## src/rtl/hdlc_pkg.sv

```systemverilog
// Shared HDLC types and constants: FSM state encoding, flag/abort octets, CRC-16 polynomial and step.
package hdlc_pkg;

    typedef enum logic [2:0] {
        TX_IDLE       = 3'd0,
        TX_OPEN_FLAG  = 3'd1,
        TX_DATA       = 3'd2,
        TX_FCS        = 3'd3,
        TX_CLOSE_FLAG = 3'd4,
        TX_ABORT      = 3'd5
    } tx_state_e;

    localparam logic [7:0]  HDLC_FLAG  = 8'h7E;
    localparam logic [7:0]  HDLC_ABORT = 8'hFE;
    localparam logic [15:0] FCS_POLY   = 16'h8005;
    localparam logic [15:0] FCS_INIT   = 16'h0000;

    // One serial CRC step, MSB-out shift register, data bit folded into the feedback.
    function automatic logic [15:0] fcs_step(input logic [15:0] crc, input logic b);
        fcs_step = {crc[14:0], 1'b0} ^ (((crc[15] ^ b) == 1'b1) ? FCS_POLY : 16'h0000);
    endfunction

endpackage

```

## src/rtl/hdlc_tx_fcs.sv

```systemverilog
// Serial CRC-16 (x^16+x^15+x^2+1) accumulator for the transmit framer; only used when HDLC_TX_FCS_EN is defined.
module hdlc_tx_fcs
    import hdlc_pkg::*;
(
    input  logic        Clk,
    input  logic        Rst,
    input  logic        clear,
    input  logic        bit_en,
    input  logic        bit_in,
    output logic [15:0] crc
);

    logic [15:0] r_crc;

    always_ff @(posedge Clk or posedge Rst) begin
        if (Rst) begin
            r_crc <= FCS_INIT;
        end else if (clear) begin
            r_crc <= FCS_INIT;
        end else if (bit_en) begin
            r_crc <= fcs_step(r_crc, bit_in);
        end
    end

    assign crc = r_crc;

endmodule

```

## src/rtl/hdlc_tx_framer.sv

```systemverilog
// HDLC transmit framer: flags, zero-stuffed payload, optional FCS (macro HDLC_TX_FCS_EN), abort pattern.
//  state      | meaning
//  IDLE       | line held at 1, waiting for Tx_Start
//  OPEN_FLAG  | sending N_OPEN opening flags
//  DATA       | sending payload bytes LSB first with zero insertion
//  FCS        | sending 16 CRC bits MSB first with zero insertion
//  CLOSE_FLAG | sending closing flag, Tx_Done follows
//  ABORT      | sending 8 abort bits, then IDLE
module hdlc_tx_framer
    import hdlc_pkg::*;
#(
    parameter int MAX_BYTES = 128,
    parameter int N_OPEN    = 1
) (
    input  logic       Clk,
    input  logic       Rst,
    input  logic       Tx_Start,
    input  logic       Tx_AbortFrame,
    input  logic [7:0] Tx_DataIn,
    input  logic       Tx_DataValid,
    input  logic       Tx_DataLast,
    output logic       Tx_DataReady,
    output logic       Tx,
    output logic       Tx_ValidFrame,
    output logic       Tx_Done,
    output logic       Tx_AbortedTrans,
    output logic       Tx_Underrun,
    output logic [7:0] Tx_FrameSize
);

    tx_state_e   r_state;
    logic        r_tx;
    logic [15:0] r_sreg;
    logic [3:0]  r_bcnt;
    logic [2:0]  r_ones;
    logic [1:0]  r_flag_cnt;
    logic        r_last;
    logic        r_abort_pend;
    logic        r_valid;
    logic        r_done;
    logic        r_aborted;
    logic        r_underrun;
    logic [7:0]  r_size;

    logic w_stuff;
    logic w_req;
    logic w_full;
    logic w_ready;
    logic w_accept;

    // r_bcnt counts bits still to send after the one on Tx; r_ones counts the 1s ending at it.
    assign w_stuff  = ((r_state == TX_DATA) || (r_state == TX_FCS)) && (r_ones == 3'd5);
    assign w_req    = (r_bcnt == 4'd0) && !w_stuff &&
                      (((r_state == TX_OPEN_FLAG) && (r_flag_cnt == 2'd0)) ||
                       ((r_state == TX_DATA) && !r_last));
    assign w_full   = (r_size == 8'(MAX_BYTES));
    assign w_ready  = w_req && !r_abort_pend && !w_full;
    assign w_accept = w_ready && Tx_DataValid;

`ifdef HDLC_TX_FCS_EN
    logic [15:0] w_crc;
    logic [15:0] w_crc_rev;
    logic        w_fcs_clr;
    logic        w_fcs_en;
    logic        w_fcs_bit;

    assign w_fcs_clr = (r_state == TX_IDLE) && Tx_Start;
    assign w_fcs_en  = w_accept ||
                       ((r_state == TX_DATA) && !r_abort_pend && !w_stuff && (r_bcnt != 4'd0));
    assign w_fcs_bit = w_accept ? Tx_DataIn[0] : r_sreg[0];
    // Bit-reversed so the common LSB-first shifter emits the register MSB first.
    assign w_crc_rev = {<<{w_crc}};

    hdlc_tx_fcs u_fcs (
        .Clk    (Clk),
        .Rst    (Rst),
        .clear  (w_fcs_clr),
        .bit_en (w_fcs_en),
        .bit_in (w_fcs_bit),
        .crc    (w_crc)
    );
`endif

    always_ff @(posedge Clk or posedge Rst) begin
        if (Rst) begin
            r_state      <= TX_IDLE;
            r_tx         <= 1'b1;
            r_sreg       <= '0;
            r_bcnt       <= '0;
            r_ones       <= '0;
            r_flag_cnt   <= '0;
            r_last       <= 1'b0;
            r_abort_pend <= 1'b0;
            r_valid      <= 1'b0;
            r_done       <= 1'b0;
            r_aborted    <= 1'b0;
            r_underrun   <= 1'b0;
            r_size       <= '0;
        end else begin
            r_done       <= 1'b0;
            r_aborted    <= 1'b0;
            r_underrun   <= 1'b0;
            r_abort_pend <= r_abort_pend | (Tx_AbortFrame & r_valid);
            case (r_state)
                TX_IDLE: begin
                    r_tx         <= 1'b1;
                    r_abort_pend <= 1'b0;
                    if (Tx_Start) begin
                        r_state    <= TX_OPEN_FLAG;
                        r_tx       <= HDLC_FLAG[0];
                        r_sreg     <= {9'h000, HDLC_FLAG[7:1]};
                        r_bcnt     <= 4'd7;
                        r_flag_cnt <= 2'(N_OPEN - 1);
                        r_ones     <= '0;
                        r_last     <= 1'b0;
                        r_size     <= '0;
                        r_valid    <= 1'b1;
                    end
                end
                TX_ABORT: begin
                    r_abort_pend <= 1'b0;
                    if (r_bcnt != 4'd0) begin
                        r_tx   <= r_sreg[0];
                        r_sreg <= r_sreg >> 1;
                        r_bcnt <= r_bcnt - 4'd1;
                    end else begin
                        r_state <= TX_IDLE;
                        r_tx    <= 1'b1;
                    end
                end
                default: begin
                    if (r_abort_pend || (w_req && !w_accept)) begin
                        r_state      <= TX_ABORT;
                        r_tx         <= HDLC_ABORT[0];
                        r_sreg       <= {9'h000, HDLC_ABORT[7:1]};
                        r_bcnt       <= 4'd7;
                        r_ones       <= '0;
                        r_valid      <= 1'b0;
                        r_aborted    <= 1'b1;
                        r_abort_pend <= 1'b0;
                        r_underrun   <= !r_abort_pend && !Tx_DataValid;
                    end else if (w_stuff) begin
                        r_tx   <= 1'b0;
                        r_ones <= '0;
                    end else if (r_bcnt != 4'd0) begin
                        r_tx   <= r_sreg[0];
                        r_sreg <= r_sreg >> 1;
                        r_bcnt <= r_bcnt - 4'd1;
                        r_ones <= (((r_state == TX_DATA) || (r_state == TX_FCS)) && r_sreg[0]) ?
                                  r_ones + 3'd1 : 3'd0;
                    end else if (w_accept) begin
                        r_state <= TX_DATA;
                        r_tx    <= Tx_DataIn[0];
                        r_sreg  <= {9'h000, Tx_DataIn[7:1]};
                        r_bcnt  <= 4'd7;
                        r_ones  <= Tx_DataIn[0] ? r_ones + 3'd1 : 3'd0;
                        r_last  <= Tx_DataLast;
                        r_size  <= r_size + 8'd1;
                    end else if ((r_state == TX_OPEN_FLAG) && (r_flag_cnt != 2'd0)) begin
                        r_tx       <= HDLC_FLAG[0];
                        r_sreg     <= {9'h000, HDLC_FLAG[7:1]};
                        r_bcnt     <= 4'd7;
                        r_flag_cnt <= r_flag_cnt - 2'd1;
`ifdef HDLC_TX_FCS_EN
                    end else if (r_state == TX_DATA) begin
                        r_state <= TX_FCS;
                        r_tx    <= w_crc[15];
                        r_sreg  <= w_crc_rev >> 1;
                        r_bcnt  <= 4'd15;
                        r_ones  <= w_crc[15] ? r_ones + 3'd1 : 3'd0;
`endif
                    end else if (r_state == TX_CLOSE_FLAG) begin
                        r_state      <= TX_IDLE;
                        r_tx         <= 1'b1;
                        r_valid      <= 1'b0;
                        r_done       <= 1'b1;
                        r_abort_pend <= 1'b0;
                    end else begin
                        r_state <= TX_CLOSE_FLAG;
                        r_tx    <= HDLC_FLAG[0];
                        r_sreg  <= {9'h000, HDLC_FLAG[7:1]};
                        r_bcnt  <= 4'd7;
                        r_ones  <= '0;
                    end
                end
            endcase
        end
    end

    assign Tx              = r_tx;
    assign Tx_DataReady    = w_ready;
    assign Tx_ValidFrame   = r_valid;
    assign Tx_Done         = r_done;
    assign Tx_AbortedTrans = r_aborted;
    assign Tx_Underrun     = r_underrun;
    assign Tx_FrameSize    = r_size;

endmodule

```

## config.mk

```make
export PLATFORM = asap7
export DESIGN_NAME = hdlc_tx_framer
export DESIGN_NICKNAME = d
export VERILOG_FILES = /design/src/rtl/hdlc_pkg.sv /design/src/rtl/hdlc_tx_fcs.sv /design/src/rtl/hdlc_tx_framer.sv
export SDC_FILE = /design/constraint.sdc
export NUM_CORES = 1
export LEC_CHECK = 0
export ABC_AREA = 1
export BUFFER_PORTS_ARGS = -buffer_cell BUFx2_ASAP7_75t_R
export CORE_UTILIZATION = 64
export CORNER = BC
export CTS_CLUSTER_SIZE = 10
export DETAILED_ROUTE_END_ITERATION = 12
export PLACE_DENSITY = 0.87
export SLEW_MARGIN = 20
export SYNTH_ARGS = -nofsm -noshare
export SYNTH_HDL_FRONTEND = slang
export SYNTH_SLANG_ARGS = --single-unit
```

## constraint.sdc

```tcl
# times in ps, capacitances in fF
create_clock -name Clk -period 410 [get_ports Clk]
set_input_delay 0 -clock Clk [delete_from_list [all_inputs] [get_ports Clk]]
set_output_delay 0 -clock Clk [all_outputs]
set_load 2 [all_outputs]
```

==> results.toml, run 1 <==
[outcome]
status = "finished clean"

[placement]
hpwl_um = 449
place.gp.congestion = 0.521
io_buffers = 27
place_area_sq_um = 37.5
dp_slack_ps = 113

[setup_path]
worst_r2r_path_depth = 11
cp_max_fo = 11
cp-start-kind = "flip-flop"
crit_path_top_delay_cell = "DFFASRHQNx1"
crit_buf_inv = 1
worstSetupPathType = "flip-flop to flip-flop"
cp-end-kind = "flip-flop"
critPathArrivalTime_ps = 331
rr_startpoint = "r_bcnt[0]$_DFFE_PP0P_"
cp_top_family = "simple AND/OR/NAND/NOR gates"
required_ps = 435
path_cells = "NAND2x2, NOR2x2, NAND2x2, NOR2x2, NAND2x2, AO31x2, NAND2x2, OAI21x1, INVx4, AO21x2, NAND2x2"
cp_common_cell = "NAND2x2"
r2r_end = "r_bcnt[1]$_DFFE_PP0P_"
critPathMaxStageDelay_ps = 58
worst-r2r-setup-slack_ps = 104

[global_route]
grt_pass1_vias = 2353
m3_usage_pct = 20.7
grt_max_degree = 35
grt_use_m4_pct = 2.76
use_m2_pct = 19.3
grt_first_pass_wirelength_um = 1050
top_usage_layer = "M3"
grt_util_all_layers_pct = 9.51
grt_overflow_total = 0

[timing]
finalMaxSlewViolations = 0
relSlewSlack_pct = 68.0
rsz0062_at_grt = "no"
skew_ps = 3.80
period_share_pct = 74.7
hold_viol_final = 0
period_needed_ps = 306
tightestPinTransition_ps = 102
fmax_mhz = 3270
setup-violations-final = 0
fin_tns_setup_ps = 0
finalWorstSetupSlack_ps = 104

[finish]
final_area_sq_um = 40.4
synthToLayoutAreaGrowth_pct = 21.8
finalNetCount = 350
final_core_util_pct = 80.8
fillCellCount = 228
drive_gt1_share_pct = 32.3
n_antenna_cell = 0

[hold_path]
worstHoldStart = "Tx_DataValid"
min_to = "Tx_Underrun$_DFF_PP0_"
hold_path.class = "primary input to flip-flop"
hold_depth = 5

[power]
pwr-share-seq_pct = 28.0
power_frac_clock_pct = 11.2
leakage_uw = 0.0200
intPower_uw = 430
switching_power_uw = 380
swShare_pct = 46.9
combinationalPowerShare_pct = 60.8
p_per_area_nw_per_um2 = 20000
ir_drop_mv = 4.70

[floorplan]
die-area_sq_um = 84.7
io_pins = 28
placementRows = 26
start_util_pct = 66.3
core_area_sq_um = 50.0
die_w_um = 9.20
fp.dieH_um = 9.20

[logic_synthesis]
synth_cell_types = 32
synth_seq_cells = 34
yosysSeqAreaShare_pct = 38.8
syn_area_sq_um = 33.2
yosysWarnings = 1
avgSynthCellArea_sq_um = 0.134
synth_cells = 247

[drt]
vias_per_cell = 6.35
drtAntennaViolNets = 0
num_vias = 2471
firstDrtPassIters = 3
drc_errors = 0
drt_wl_total_um = 627
wl_per_cell_um = 1.61
first_iter_violations = 33

[run]
cap_violations = 0

[clocking]
cts-root-buf = "BUFx2"
clkTransAtPathRegs_ps = 24
clock_path_buffers = 2
cts_setup_buffers = 0
cts.sinks = 34
clock_latency_ps = 38
cts_tree = "done"
cts_inserted_buffers = 5
cts_max_level = 2
logic make-up after synthesis:
family	Yosys count	share of synthesized area [%]
buf+inv	51	8.30
flops	34	38.8
xor+xnor	4	1.93
compound gates	84	27.3
simple gates	73	23.5
other cells	1	0.132
area by class of cell:
type / instances / area (sq um) / share of cell area, %
Clock buffer: 8 / 0.889 / 2.20
Multi-Input combinational cell: 161 / 17.5 / 43.3
Tap cell: 52 / 1.52 / 3.75
Tie cell: 34 / 1.49 / 3.68
Sequential cell: 34 / 12.9 / 31.9
Inverter: 44 / 2.06 / 5.08
Timing Repair Buffer: 56 / 4.10 / 10.1
what timing repair did:
| item | 4_1_cts | 5_1_grt |
|---|---|---|
| endpoints found under the hold margin | 53 | 1 |
| resized for setup | 0 | 0 |
| hold buffers | 27 | 1 |
layout by cell type (no fill, tap or decap), types with 4 or more instances in the layout:
master	netlist	routed
BUFx2	4	60
INVx1	39	39
DFFASRHQNx1	34	34
TIEHIx1	1	34
OAI21x1	30	30
AO21x1	26	26
NAND2x1	17	17
NOR2x1	14	14
AND3x1	12	12
OA21x2	10	10
AOI21x1	9	9
NAND2x2	8	8
NAND3x1	6	6
AND2x2	5	5
NOR2x2	4	4
registers in the layout, summed over array words and instances, names as in the netlist:
signal           cells
Tx_FrameSize         8
r_sreg               7
r_bcnt               4
r_ones               3
r_state              3
r_flag_cnt           2
Tx                   1
Tx_AbortedTrans      1
Tx_Done              1
Tx_Underrun          1
Tx_ValidFrame        1
r_abort_pend         1
r_last               1
routing by layer:
| metal | wire length (um) | part of all wire (%) | vias up |
|---|---|---|---|
| M1 | - | - | 948 |
| M2 | 207 | 33 | 1348 |
| M3 | 338 | 54 | 152 |
| M4 | 59 | 9.4 | 23 |
| M5 | 21 | 3.3 | 0 |
| M6 | 0 | 0 | 0 |
| M7 | 0 | 0 | - |
per-stage QoR:
stage / hold WS [ps] / power, uW / instances
floorplan: 0.00664 / 655 / 280
global placement: 12.3 / 697 / 353
detailed placement: 13.1 / 703 / 353
CTS: 0.109 / 804 / 388
global route: 1.98 / 836 / 389
finish: 2.40 / 810 / 389
synthesized netlist by cell type, drive strengths merged:
library cell / instances / area [sq um]
NOR2: 18 / 1.81
AOI21: 9 / 1.05
AO31: 1 / 0.233
XNOR2: 1 / 0.160
OA211: 1 / 0.117
OR2: 1 / 0.0875
AND4: 3 / 0.306
OAI21: 30 / 3.50
INV: 44 / 2.06
OA21: 10 / 1.02
TIEHI: 1 / 0.0437
XOR2: 3 / 0.481
OAI22: 2 / 0.292
DFFASRHQN: 34 / 12.9
NAND2: 25 / 2.65
AO22: 1 / 0.131
AND3: 13 / 1.25
BUF: 7 / 0.700
NAND3: 6 / 0.962
AND2: 7 / 0.729
AO221: 1 / 0.146
AO21: 29 / 2.58
power groups by stage:
stage | clock [uW] | combinational (uW) | sequential [uW]
after CTS | 91.4 | 486 | 226
after global routing | 94.6 | 512 | 230
after detailed placement | 0 | 473 | 230
final | 91.1 | 492 | 227
after global placement | 0 | 469 | 228
after floorplan | 0 | 439 | 216
worst min-delay path: cells and delay by family:
| family | cells | cell delay (ps) |
|---|---|---|
| buffers and inverters | 4 | 44 |
| AND/OR/NAND/NOR | 1 | 11 |
how the worst max path moves through the flow:
stage,slack (ps),from,to,cells past startpoint
after CTS,108,r_bcnt[0]$_DFFE_PP0P_,r_bcnt[1]$_DFFE_PP0P_,11
after floorplan,158,r_bcnt[0]$_DFFE_PP0P_,r_bcnt[1]$_DFFE_PP0P_,11
after global routing,97,r_bcnt[0]$_DFFE_PP0P_,r_bcnt[1]$_DFFE_PP0P_,11
after detailed placement,113,r_bcnt[0]$_DFFE_PP0P_,r_bcnt[1]$_DFFE_PP0P_,11
final,104,r_bcnt[0]$_DFFE_PP0P_,r_bcnt[1]$_DFFE_PP0P_,11
after global placement,119,r_bcnt[0]$_DFFE_PP0P_,r_bcnt[1]$_DFFE_PP0P_,11
Power figures use the tool's default switching activity.
==> run 2, diff against run 1 <==
--- a/config.mk
+++ b/config.mk
@@ -7,11 +7,11 @@
 export LEC_CHECK = 0
 export ABC_AREA = 1
 export BUFFER_PORTS_ARGS = -buffer_cell BUFx2_ASAP7_75t_R
-export CORE_UTILIZATION = 64
+export CORE_UTILIZATION = 59
 export CORNER = BC
 export CTS_CLUSTER_SIZE = 10
 export DETAILED_ROUTE_END_ITERATION = 12
-export PLACE_DENSITY = 0.87
+export PLACE_DENSITY = 0.82
 export SLEW_MARGIN = 20
 export SYNTH_ARGS = -nofsm -noshare
 export SYNTH_HDL_FRONTEND = slang
==> constraint.sdc (replaced) <==
# times in ps, capacitances in fF
create_clock -name Clk -period 320 [get_ports Clk]
set_input_delay 0 -clock Clk [delete_from_list [all_inputs] [get_ports Clk]]
set_output_delay 0 -clock Clk [all_outputs]
set_load 2 [all_outputs]
==> run 2 against run 1 <==
Net effect:
- register-to-register slack worse by 71 ps
- combinational power is 28% higher
- design area is 0.25% higher
- sequential share of layout area is 0.080 points lower
- count of clock-buffer cells in the layout did not move
- die area up 6.6%
==> results.toml, run 2 (synthesized netlist as in run 1, its figures left out) <==
[clocking]
clock_latency_ps = 38
cts_inserted_buffers = 5
cts-root-buf = "BUFx2"
clock_path_buffers = 2
cts.sinks = 34
cts_tree = "done"
cts_setup_buffers = 0
cts_max_level = 2
clkTransAtPathRegs_ps = 23

[power]
p_per_area_nw_per_um2 = 25500
leakage_uw = 0.0200
total_power_uw = 1030
ir_drop_mv = 4.85

[drt]
drt_wl_total_um = 631
drtAntennaViolNets = 0
wl_per_cell_um = 1.61
first_iter_violations = 45
drc_errors = 0
firstDrtPassIters = 4
num_vias = 2449
vias_per_cell = 6.25

[finish]
finalNetCount = 351
multi_input_area_sq_um = 17.5
regArea_sq_um = 12.9
fillCellCount = 281
synthToLayoutAreaGrowth_pct = 22.1
largest_register_ff_count = 8
final_core_util_pct = 74.6
n_antenna_cell = 0
layout_common_cells = "61 x BUFx2, 39 x INVx1, 34 x DFFASRHQNx1, 34 x TIEHIx1, 30 x OAI21x1"
final_common_cell = "BUFx2"
drive_gt1_share_pct = 32.5

[global_route]
grt_first_pass_wirelength_um = 1040
grt_util_all_layers_pct = 9.20
grt_overflow_total = 0
grt_pass1_vias = 2318
grt_max_degree = 19

[setup_path]
cp-start-kind = "flip-flop"
required_ps = 347
rr_startpoint = "r_bcnt[0]$_DFFE_PP0P_"
worst_r2r_path_depth = 12
cp-end-kind = "flip-flop"
crit_path_top_delay_cell = "DFFASRHQNx1"
r2r_end = "r_last$_DFFE_PP0P_"
worstSetupPathType = "flip-flop to flip-flop"
critPathArrivalTime_ps = 314
cp_top_family = "simple AND/OR/NAND/NOR gates"
path_cells = "NAND2x2, NOR2x2, NAND2x2, NOR2x2, NAND2x2, INVx2, AND3x4, NAND2x2, NAND2x2, INVx1, AO22x1, BUFx2"
critPathMaxStageDelay_ps = 58
crit_buf_inv = 3
worst-r2r-setup-slack_ps = 33
cp_common_cell = "NAND2x2"
cp_max_fo = 14

[timing]
tightestPinTransition_ps = 116
hold_viol_final = 0
setup-violations-final = 0
fin_tns_setup_ps = 0
finalMaxSlewViolations = 0
period_needed_ps = 287
rsz0062_at_grt = "no"
finalWorstSetupSlack_ps = 32.6
relSlewSlack_pct = 63.7
skew_ps = 3.62
fmax_mhz = 3480
period_share_pct = 89.8

[outcome]
status = "finished clean"

[placement]
place.gp.congestion = 0.517
hpwl_um = 457
dp_slack_ps = 46.1
io_buffers = 27

[floorplan]
die_w_um = 9.50
core_area_sq_um = 54.3
placementRows = 27
io_pins = 28
fp.dieH_um = 9.50
die-area_sq_um = 90.3
start_util_pct = 61.1

[run]
cap_violations = 0

[hold_path]
hold_depth = 6
min_to = "r_ones[0]$_DFFE_PP0P_"
worstHoldStart = "Tx_DataIn[0]"
hold_path.class = "primary input to flip-flop"
run 2: changes by cell type in the layout (fill, tap and decap cells not counted), sizes merged:
cell  previous run  this run
BUF             64        65
run 2: final cells by class:
cell class,count,area share (%)
Clock buffer,8,2.09
Inverter,44,5.07
Multi-Input combinational cell,161,43.2
Sequential cell,34,31.8
Tap cell,54,3.88
Tie cell,34,3.67
Timing Repair Buffer,57,10.3
run 2: timing repair:
action,4_1_cts,5_1_grt
endpoints found under the hold margin,35,0
hold buffers,28,0
resized for setup,0,0
run 2: stage by stage:
stage	instances	hold slack [ps]	area [sq um]
after floorplan	280	0.00664	34.6
after global placement	356	12.2	37.7
after detailed placement	356	12.4	37.7
after CTS	392	3.69	40.5
after global routing	392	4.82	40.5
final	392	4.71	40.5
run 2: how the worst max path moves through the flow:
| stage | cells past startpoint | end | startpoint |
|---|---|---|---|
| after floorplan | 11 | r_bcnt[1]$_DFFE_PP0P_ | r_bcnt[0]$_DFFE_PP0P_ |
| after global placement | 13 | Tx_FrameSize[5]$_DFFE_PP0P_ | r_state[2]$_DFFE_PP0P_ |
| after detailed placement | 12 | Tx_FrameSize[4]$_DFFE_PP0P_ | r_bcnt[0]$_DFFE_PP0P_ |
| after CTS | 12 | r_last$_DFFE_PP0P_ | r_bcnt[0]$_DFFE_PP0P_ |
| after global routing | 12 | r_last$_DFFE_PP0P_ | r_bcnt[0]$_DFFE_PP0P_ |
| final | 12 | r_last$_DFFE_PP0P_ | r_bcnt[0]$_DFFE_PP0P_ |
run 2: power by group:
| group | switching (uW) | total [uW] | internal (uW) |
|---|---|---|---|
| combinational | 359 | 628 | 269 |
| clock | 54.8 | 115 | 60.0 |
| sequential | 69.2 | 289 | 220 |
run 2: worst reg2reg max path, stage delays in order (launching register included):
cell	delay [ps]
DFFASRHQNx1	58
NAND2x2	21
NOR2x2	13
NAND2x2	21
NOR2x2	19
NAND2x2	13
INVx2	7
AND3x4	18
NAND2x2	29
NAND2x2	23
INVx1	23
AO22x1	19
BUFx2	13
run 2: layer usage:
metal | up-vias | part of all wire [%] | wire length (um) | GRT usage (%)
M2 | 1329 | 33 | 211 | 18.4
M3 | 146 | 54 | 341 | 20.5
M7 | - | 0 | 0 | 0
M4 | 24 | 9.8 | 62 | 2.94
M1 | 950 | - | - | -
M6 | 0 | 0 | 0 | 0
M5 | 0 | 2.7 | 17 | 2.54
==> run 3, diff against run 2 <==
--- a/config.mk
+++ b/config.mk
@@ -7,11 +7,11 @@
 export LEC_CHECK = 0
 export ABC_AREA = 1
 export BUFFER_PORTS_ARGS = -buffer_cell BUFx2_ASAP7_75t_R
-export CORE_UTILIZATION = 59
+export CORE_UTILIZATION = 45
 export CORNER = BC
 export CTS_CLUSTER_SIZE = 10
 export DETAILED_ROUTE_END_ITERATION = 12
-export PLACE_DENSITY = 0.82
+export PLACE_DENSITY = 0.66
 export SLEW_MARGIN = 20
 export SYNTH_ARGS = -nofsm -noshare
 export SYNTH_HDL_FRONTEND = slang
==> run 3 against run 2 <==
Net effect:
- clock skew grew 0.061 ps
- sequential share of layout area fell by 0.29 points
- total power rose by 0.34%
- combinational power up 0.8%
- count of clock-buffer cells in the layout stayed put
==> results.toml, run 3 (synthesized netlist as in run 1, its figures left out) <==
[clocking]
cts_max_level = 2
cts_tree = "done"
cts_hold_buffers = 27
cts.sinks = 34
cts_setup_buffers = 0
clock_path_buffers = 2
cts_repair_resize_count = 0
clkTransAtPathRegs_ps = 25
cts-root-buf = "BUFx2"
clock_latency_ps = 38
cts_inserted_buffers = 5

[setup_path]
setup.worst_path.start = "r_bcnt[0]$_DFFE_PP0P_"
rr_startpoint = "r_bcnt[0]$_DFFE_PP0P_"
r2r_end = "r_last$_DFFE_PP0P_"
worst_r2r_path_depth = 12
crit_end = "r_last$_DFFE_PP0P_"
crit_path_top_delay_cell = "DFFASRHQNx1"
critPathArrivalTime_ps = 315
crit_buf_inv = 3
path_cells = "NAND2x2, NOR2x2, NAND2x2, NOR2x2, NAND2x2, INVx2, AND3x4, NAND2x2, NAND2x2, INVx1, AO22x1, BUFx2"
required_ps = 345
worst-r2r-setup-slack_ps = 30
path_depth = 12
critPathMaxStageDelay_ps = 58
worstSetupPathType = "flip-flop to flip-flop"
cp-start-kind = "flip-flop"
cp-end-kind = "flip-flop"
cp_top_family = "simple AND/OR/NAND/NOR gates"
cp_max_fo = 14
cp_common_cell = "NAND2x2"

[drt]
first_iter_violations = 37
drt_wl_total_um = 610
wl_m3_um = 315
firstDrtPassIters = 2
num_vias = 2374
vias_per_cell = 5.92
wl_m2_um = 238
drtAntennaViolNets = 0
wl_per_cell_um = 1.52
m4_wirelength_um = 36
drc_errors = 0

[finish]
final_area_sq_um = 40.9
multi_input_area_sq_um = 17.5
n_antenna_cell = 0
largest_register_ff_count = 8
layout_common_cells = "59 x BUFx2, 39 x INVx1, 34 x DFFASRHQNx1, 34 x TIEHIx1, 30 x OAI21x1"
finalNetCount = 352
final_common_cell = "BUFx2"
regArea_sq_um = 12.9
fillCellCount = 405
drive_gt1_share_pct = 32.7
synthToLayoutAreaGrowth_pct = 23.3

[power]
p_per_area_nw_per_um2 = 25300
ir_drop_mv = 4.40
leakage_uw = 0.0203

[placement]
hpwl_um = 468
io_buffers = 27
place.gp.congestion = 0.535
place_area_sq_um = 38.1

[outcome]
status = "finished clean"

[global_route]
grt_util_all_layers_pct = 7.26
grt_first_pass_wirelength_um = 1050
grt_max_degree = 21
grt_pass1_vias = 2328
grt_overflow_total = 0

[hold_path]
hold_path.class = "primary input to async pin"

[floorplan]
die-area_sq_um = 112
placementRows = 31
die_w_um = 10.6
fp.dieH_um = 10.6
io_pins = 28
start_util_pct = 46.5
core_area_sq_um = 71.4

[timing]
finalMaxSlewViolations = 0
period_needed_ps = 290
skew_ps = 3.68
setup-violations-final = 0
hold_viol_final = 0
relSlewSlack_pct = 58.9
fin_tns_setup_ps = 0
fmax_mhz = 3450
tightestPinTransition_ps = 132
rsz0062_at_grt = "no"
period_share_pct = 90.7

[run]
cap_violations = 0
## run 3: cell count changes in the layout (fill, tap and decap cells not counted)
cell | previous run | this run
BUFx12 | 1 | 0
BUFx8 | 1 | 3
BUFx3 | 2 | 4
BUFx2 | 61 | 59
## run 3: worst min path at each step
stage	start	end	slack [ps]	cells after the start
final	Rst	r_sreg[6]$_DFFE_PP0P_	0.5	3
after global routing	Rst	r_sreg[4]$_DFFE_PP0P_	0.9	3
after CTS	Rst	r_sreg[6]$_DFFE_PP0P_	0.5	3
after detailed placement	Tx_AbortFrame	r_abort_pend$_DFF_PP0_	13	2
after global placement	Tx_AbortFrame	r_abort_pend$_DFF_PP0_	12	2
after floorplan	Tx_AbortFrame	r_abort_pend$_DFF_PP0_	0.007	1
## run 3: through the flow
stage	hold WS (ps)	util (%)	setup slack, ps	total power, uW	std cells
finish	0.550	57.3	29.9	1040	401
global route	0.942	57.3	18.8	1080	401
global placement	12.1	53.3	50.2	903	366
detailed placement	13.2	53.3	47.2	909	366
CTS	0.507	57.3	31.1	1040	401
floorplan	0.00664	-	67.5	839	280
## run 3: cell type report
| cell class | instances | area share [%] |
|---|---|---|
| Clock buffer | 8 | 2.17 |
| Inverter | 44 | 5.02 |
| Multi-Input combinational cell | 161 | 42.8 |
| Sequential cell | 34 | 31.5 |
| Tap cell | 62 | 4.42 |
| Tie cell | 34 | 3.63 |
| Timing Repair Buffer | 58 | 10.5 |
## run 3: per-layer routing
| metal | global-route usage [%] | share of wire [%] | vias to the layer above |
|---|---|---|---|
| M4 | 2.14 | 5.9 | 23 |
| M1 | - | - | 952 |
| M6 | 0 | 0 | 0 |
| M7 | 0 | 0 | - |
| M5 | 2.38 | 3.4 | 0 |
| M2 | 15.8 | 39 | 1304 |
| M3 | 15.1 | 52 | 95 |
## run 3: where the power goes
part	switching (uW)	internal, uW	total [uW]
sequential	65.7	220	286
combinational	360	273	633
clock	54.3	63.0	117
total	480	556	1040
## run 3: worst reg2reg max path, stage delays in order (launching register included)
cell	delay, ps
DFFASRHQNx1	58
NAND2x2	21
NOR2x2	14
NAND2x2	20
NOR2x2	20
NAND2x2	13
INVx2	7
AND3x4	18
NAND2x2	28
NAND2x2	23
INVx1	23
AO22x1	19
BUFx2	13
